--- config.mk ---
export PLATFORM = ihp-sg13g2
export DESIGN_NAME = mem_arbiter
export DESIGN_NICKNAME = d
export VERILOG_FILES = /design/src/rtl/mem_arbiter.sv
export SDC_FILE = /design/constraint.sdc
export NUM_CORES = 2
export LEC_CHECK = 0
export BUFFER_PORTS_ARGS = -buffer_cell sg13g2_buf_2
export CAP_MARGIN = 20
export CORE_UTILIZATION = 30
export CTS_CLUSTER_DIAMETER = 120
export DETAILED_ROUTE_END_ITERATION = 7
export HOLD_SLACK_MARGIN = 0.12
export SLEW_MARGIN = 20
export SYNTH_ARGS = -nofsm -noshare
export SYNTH_HDL_FRONTEND = slang
export SYNTH_SLANG_ARGS = --single-unit
--- constraint.sdc ---
create_clock -name clk -period 1.4 [get_ports clk]
set_input_delay 0.21 -clock clk [delete_from_list [all_inputs] [get_ports clk]]
set_output_delay 0.21 -clock clk [all_outputs]
set_load 0.03 [all_outputs]
--- src/rtl/mem_arbiter.sv ---
// Two-port cache-line arbiter: shares one physical-memory port between the
// instruction and data caches, alternating grants when both sides request together.
module mem_arbiter #(
  parameter int LINE_WIDTH  = 256,
  parameter int OFFSET_BITS = 5
) (
  input  logic                  clk,
  input  logic                  rst,
  input  logic                  i_read,
  input  logic [31:0]           i_addr,
  output logic [LINE_WIDTH-1:0] i_rdata,
  output logic                  i_resp,
  input  logic                  d_read,
  input  logic                  d_write,
  input  logic [31:0]           d_addr,
  input  logic [LINE_WIDTH-1:0] d_wdata,
  output logic [LINE_WIDTH-1:0] d_rdata,
  output logic                  d_resp,
  output logic                  pmem_read,
  output logic                  pmem_write,
  output logic [31:0]           pmem_addr,
  output logic [LINE_WIDTH-1:0] pmem_wdata,
  input  logic [LINE_WIDTH-1:0] pmem_rdata,
  input  logic                  pmem_resp
);

  typedef enum logic [1:0] {IDLE, SERVE_I, SERVE_D, DONE} state_t;

  state_t state;
  logic   last_grant;
  logic   d_req;
  logic   grant_d;
  logic [31:0] i_line_addr;
  logic [31:0] d_line_addr;
  logic [2*OFFSET_BITS-1:0] unused_offset;

  assign i_line_addr   = {i_addr[31:OFFSET_BITS], {OFFSET_BITS{1'b0}}};
  assign d_line_addr   = {d_addr[31:OFFSET_BITS], {OFFSET_BITS{1'b0}}};
  assign unused_offset = {i_addr[OFFSET_BITS-1:0], d_addr[OFFSET_BITS-1:0]};

  // last_grant is 1 after a D grant; on a tie the side not granted last wins
  always_comb begin
    d_req   = d_read | d_write;
    grant_d = d_req & (~i_read | ~last_grant);
  end

  always_ff @(posedge clk) begin
    if (!rst) begin
      state      <= IDLE;
      last_grant <= 1'b0;
      pmem_read  <= 1'b0;
      pmem_write <= 1'b0;
      pmem_addr  <= '0;
      pmem_wdata <= '0;
      i_rdata    <= '0;
      d_rdata    <= '0;
      i_resp     <= 1'b0;
      d_resp     <= 1'b0;
    end else begin
      case (state)
        IDLE: begin
          if (grant_d) begin
            state      <= SERVE_D;
            last_grant <= 1'b1;
            pmem_addr  <= d_line_addr;
            pmem_wdata <= d_wdata;
            pmem_write <= d_write;
            pmem_read  <= ~d_write;
          end else if (i_read) begin
            state      <= SERVE_I;
            last_grant <= 1'b0;
            pmem_addr  <= i_line_addr;
            pmem_read  <= 1'b1;
            pmem_write <= 1'b0;
          end
        end
        SERVE_I: begin
          if (pmem_resp) begin
            state     <= DONE;
            pmem_read <= 1'b0;
            i_rdata   <= pmem_rdata;
            i_resp    <= 1'b1;
          end
        end
        SERVE_D: begin
          // the held pmem_read flag doubles as the latched operation type
          if (pmem_resp) begin
            state      <= DONE;
            pmem_read  <= 1'b0;
            pmem_write <= 1'b0;
            if (pmem_read) begin
              d_rdata <= pmem_rdata;
            end
            d_resp <= 1'b1;
          end
        end
        DONE: begin
          state  <= IDLE;
          i_resp <= 1'b0;
          d_resp <= 1'b0;
        end
        default: state <= IDLE;
      endcase
    end
  end

endmodule

Word-level counts from Yosys, hierarchy flattened
Index checks and enable logic that the tools add are counted.
W data, S select, Z words.
Word-level totals
  memories kept: 0
  bits of input ports: 582
  memory bits (writable): 0
  word-level logic and storage cells: 56
  ROM bits: 0
  latch bits: 0
  register bits: 807
  output and inout port bits: 804
Operators by class
  $lt $le $gt $ge: 0
  multiplexer cells: 17
  multipliers: 0
  bitwise operators: 6
  shift-type cells: 0
  $add $sub $neg: 0
  equal/unequal tests: 7
  reductions and logical operators: 16
  div/mod/pow operators: 0
Operators by type and width (count)
  $mux W32: 2
  $reduce_and A2 Y1: 6
  $reduce_bool A2 Y1: 5
  $reduce_and A3 Y1: 3
  $pmux W1 S2: 4
  $mux W1: 7
  $mux W2: 3
  $pmux W2 S3: 1
  $eq A2 B2 Y1 const B: 2
  $ne A2 B2 Y1 const B: 2
  $ne A3 B3 Y1 const B: 1
  $not A1 Y1: 3
  $eq A2 B1 Y1 const B: 1
  $logic_not A2 Y1: 1
  $ne A2 B1 Y1 const B: 1
  $or A1 B1 Y1: 2
  $reduce_or A2 Y1: 1
  $and A1 B1 Y1: 1

Depth between registers and ports, before layout
  word-level depth: 5
  mapped depth: 9

Worst setup path before layout
Ideal clock, no wire load.
  path kind: reg2reg
  from: reg state[1]
  to: reg d_rdata[100]
  stages on the path, launching flop included: 10
  arrival: 1032 ps
  library setup time: 132 ps
  path buffers: 5
  setup slack: 235 ps
  path through: dfrbpq_1 > buf_16 > nor2b_2 > buf_8 > and3_2 > buf_16 > buf_16 > buf_16 > nand2b_2 > a21oi_2
Between the ends
  cells in the longest elaborated chain, start to end: 2
Ends and longest elaborated chain
  start, declared: RTL line 29  | state_t state;
  start signal, assigned: RTL line 49  | state <= IDLE;
  start signal, assigned: RTL line 63  | state <= SERVE_D;
  start signal, assigned: RTL line 70  | state <= SERVE_I;
  $eq A2 B2 Y1: RTL line 60  | case (state)
  $reduce_and A3 Y1 (no source line)
  end signal, assigned: RTL line 92  | d_rdata <= pmem_rdata;
  end, declared: RTL line 17  | output logic [LINE_WIDTH-1:0] d_rdata,
No other way between the ends.
A chain may end at the register's enable or synchronous reset.

Worst setup path after layout
  from: in d_write
  to: reg pmem_wdata[166]
Between the ends
  cells in the longest elaborated chain, start to end: 3
Ends and longest elaborated chain
  start, declared: RTL line 14  | input logic d_write,
  $or A1 B1 Y1: RTL line 43  | d_req = d_read | d_write;
  $and A1 B1 Y1: RTL line 44  | grant_d = d_req & (~i_read | ~last_grant);
  $reduce_and A2 Y1 (no source line)
  end signal, assigned: RTL line 66  | pmem_wdata <= d_wdata;
  end, declared: RTL line 22  | output logic [LINE_WIDTH-1:0] pmem_wdata,
No other way between the ends.

==> PnR_summary.wiki <==
{| class="wikitable"
! Metric !! Value
|-
| Run status || finished with violations
|-
| Violations in the final reports || fanout limit, setup timing
|-
| X dimension of the die || 517 µm
|-
| Portion of the clock cycle consumed by the worst path in the final layout || 103%
|-
| Worst Max-Slew Pin Slew || 0.271 ns
|-
| Placed inst area || 0.0879 mm²
|-
| Final Hold Violating Endpoints || 0
|-
| Cell count after synthesis || 3281
|-
| Core area || 0.231 mm²
|-
| First element of the critical path || d_write
|-
| HP Class || register to register
|-
| Fraction of final layout cells with drive strength greater than 1 || 38.8%
|-
| Iter 0 DRT Violations || 2543
|-
| Number of antenna violations at the first check in global routing || 13
|-
| Top flip-flop cell by instance count after synthesis || sg13g2_dfrbpq_1
|-
| Total CTS buffers || 120
|-
| Metal2 Wirelength || 123000 µm
|-
| Register area share after synthesis || 56.3%
|-
| Wire length of the first global-routing pass || 336000 µm
|-
| DRC violation count after routing || 0
|-
| H-tree Lvls || 4
|-
| Clock insertion delay at the later pin of the skew report || 0.39 ns
|-
| Total of endpoints with negative setup slack in the final report || 10
|-
| Number of global-route vias before repair || 36300
|-
| Die area || 0.268 mm²
|-
| Most utilized layer in the global route result || Metal2
|-
| GR Metal3 Demand/Resource || 18.3%
|-
| Total of buffers placed on input and output ports || 1370
|-
| Setup CP Type || primary input to register
|-
| Sinks on the clock net || 802
|-
| Detailed-route vias per instance || 5.63
|-
| Max_cap viols || 0
|-
| Clock tree from TritonCTS || done
|-
| Maximum ir drop on the vdd rail || 50.4 mV
|-
| Max-slew violation count || 0
|-
| Metal4 capacity usage during global routing || 1.29%
|-
| Net count reported at finish || 6973
|-
| Fraction of Metal2 tracks used by global routing || 27.4%
|-
| Overall power || 66500 µW
|-
| Routed via count || 36100
|-
| Register clock-pin slew on the reported worst setup and hold paths || 0.03 ns
|-
| I/O pins || 1386
|-
| Remaining max-slew budget at the tightest pin || 89.2%
|-
| Routed wl Metal4 || 17000 µm
|-
| Chip Height || 517 µm
|-
| # fillers || 13100
|-
| Post-detailed-route wirelength per cell || 39.1 µm
|-
| Launching point of the worst reg2reg path || state[0]
|-
| Cell area after synthesis || 0.0698 mm²
|-
| Max Clk Rate || 692 MHz
|-
| Number of max-fanout violations in the final report || 2
|-
| Kind of end point of the critical path || register
|-
| Well-Tap Cells || 0
|-
| Clock Root Buffer || sg13g2_buf_16
|-
| Setup TNS || -0.197 ns
|-
| Power per cell area || 644 mW/mm²
|-
| Non-Filler Cell Area, Final || 0.103 mm²
|-
| #FFs+latches synth || 802
|-
| Most frequent cells in the layout || sg13g2_buf_2 (1490), sg13g2_tiehi (802), sg13g2_dfrbpq_1 (800)
|-
| Metal3 WL || 109000 µm
|-
| Post-detailed-route count of antenna-violating nets || 0
|-
| Setup repair after global routing missed its margin || no
|-
| Final setup skew || 0.0209 ns
|-
| Number of unique standard cell types used by synthesis || 30
|-
| Hold path startpoint || d_rdata[26]
|-
| Maximum buffer depth of the clock tree || 3
|-
| Area grow syn2layout || 48.1%
|-
| Routed wire length || 251000 µm
|-
| Crit path DAT || 1.67 ns
|-
| Crit path setup slack, layout || -0.0446 ns
|-
| Per-instance average area after synthesis || 21.3 µm²
|-
| Top fanout value on the critical path || 8
|-
| Leakage power || 8.90 µW
|-
| Critical path startpoint category || primary input
|-
| Total global-route track usage || 11.5%
|-
| Final weighted congestion in routability-driven placement || 0.674
|-
| Total number of yosys warnings || 1
|-
| Cell Rows || 127
|-
| Initial cell density of the core || 30.2%
|-
| Number of iterations in the first detailed-routing pass || 5
|-
| HPWL after detailed placement || 201000 µm
|-
| Final Critical Period || 1.44 ns
|-
| Gr ovfl total || 0
|-
| Pin count of the biggest net entering global routing || 17
|-
| Leading cell type in the layout, fill and taps excluded || sg13g2_buf_2
|-
| Worst endpoint required time || 1.63 ns
|}
==> sequential cells by signal, indices dropped and copies added (netlist names), 2 cells and up <==
signal      cells
state           2
i_rdata       256
pmem_addr      27
d_rdata       256
pmem_wdata    256
==> cells by family (layout without fill, tap and decap cells) <==
| group | after synthesis | in the layout | synth area share [%] |
|---|---|---|---|
| AOI/OAI and AO/OA | 604 | 604 | 9.82 |
| and+or+nand+nor | 1328 | 1328 | 19.0 |
| muxes | 256 | 256 | 6.66 |
| DFF | 802 | 802 | 56.3 |
| other | 2 | 817 | 0.0208 |
| buffers and inverters | 289 | 2609 | 8.21 |
==> worst paths after layout <==
kind	to	slack (ns)	cells after the start
setup / recovery	pmem_wdata[166]	-0.04	10
hold / removal	d_rdata[26]	0.29	2
setup reg to reg	i_rdata[236]	0.10	6
hold reg to reg	d_rdata[26]	0.29	2
==> per-layer routing <==
metal / share of wire [%] / vias up
Metal3: 44 / 1698
Metal1: - / 17100
Metal2: 49 / 17300
Metal4: 6.8 / 94
Metal5: 0.42 / -
==> per-stage QoR <==
step	worst slack (ns)	hold slack (ns)	instances	util, %
6_report	-0.0446	0.291	6416	44.7
5_1_grt	0.00288	0.188	6412	44.7
4_1_cts	0.00179	0.135	6406	44.6
3_5_place_dp	-0.130	0.286	5698	38.0
3_3_place_gp	-0.109	0.284	5691	38.0
2_1_floorplan	0.235	0.286	4086	-
==> what timing repair did <==
| action | 4_1_cts | 5_1_grt |
|---|---|---|
| resized for setup | 4 | 11 |
| setup buffers | 1 | 0 |
| pin swaps | 1 | 2 |
| endpoints found under the setup margin | 109 | 125 |
| hold buffers | 570 | 0 |
| endpoints found under the hold margin | 800 | 0 |
==> where the power goes <==
part	total, µW	internal, µW	switching (µW)
clock	20900	13500	7330
combinational	11500	4790	6700
sequential	34100	33400	749
total	66500	51700	14800
==> cell type report <==
type	instances	area [µm²]	area share, %
timing repair buffer	2470	27400	26.5
antenna	10	54.4	0.0527
inverter	2	12.7	0.0123
multi-input combinational	2188	24700	23.9
tie	807	5860	5.67
sequential	802	39300	38.0
clock buffer	131	5920	5.73
clock inverter	6	45.4	0.0439
==> worst max-delay path, stage by stage <==
cell,delay (ns)
sg13g2_dlygate4sd3_1,0.38
sg13g2_buf_2,0.09
sg13g2_nor2_1,0.11
sg13g2_nand3b_1,0.11
sg13g2_buf_4,0.11
sg13g2_buf_8,0.11
sg13g2_buf_2,0.14
sg13g2_buf_2,0.15
sg13g2_nand2_1,0.08
sg13g2_a21oi_1,0.16
==> Yosys cell counts, drive strengths merged, types with 2 or more instances <==
cell / count / area, µm²
a21oi: 573 / 6560
and2: 257 / 2330
buf: 287 / 5720
dfrbpq: 802 / 39300
inv: 2 / 12.7
mux2: 256 / 4640
nand2: 542 / 4840
nand2b: 257 / 3580
nand3: 259 / 2350
nand3b: 2 / 25.4
nor2: 3 / 25.4
nor2b: 5 / 49.0
o21ai: 29 / 263
No activity file was read; power rests on OpenSTA's default activity.
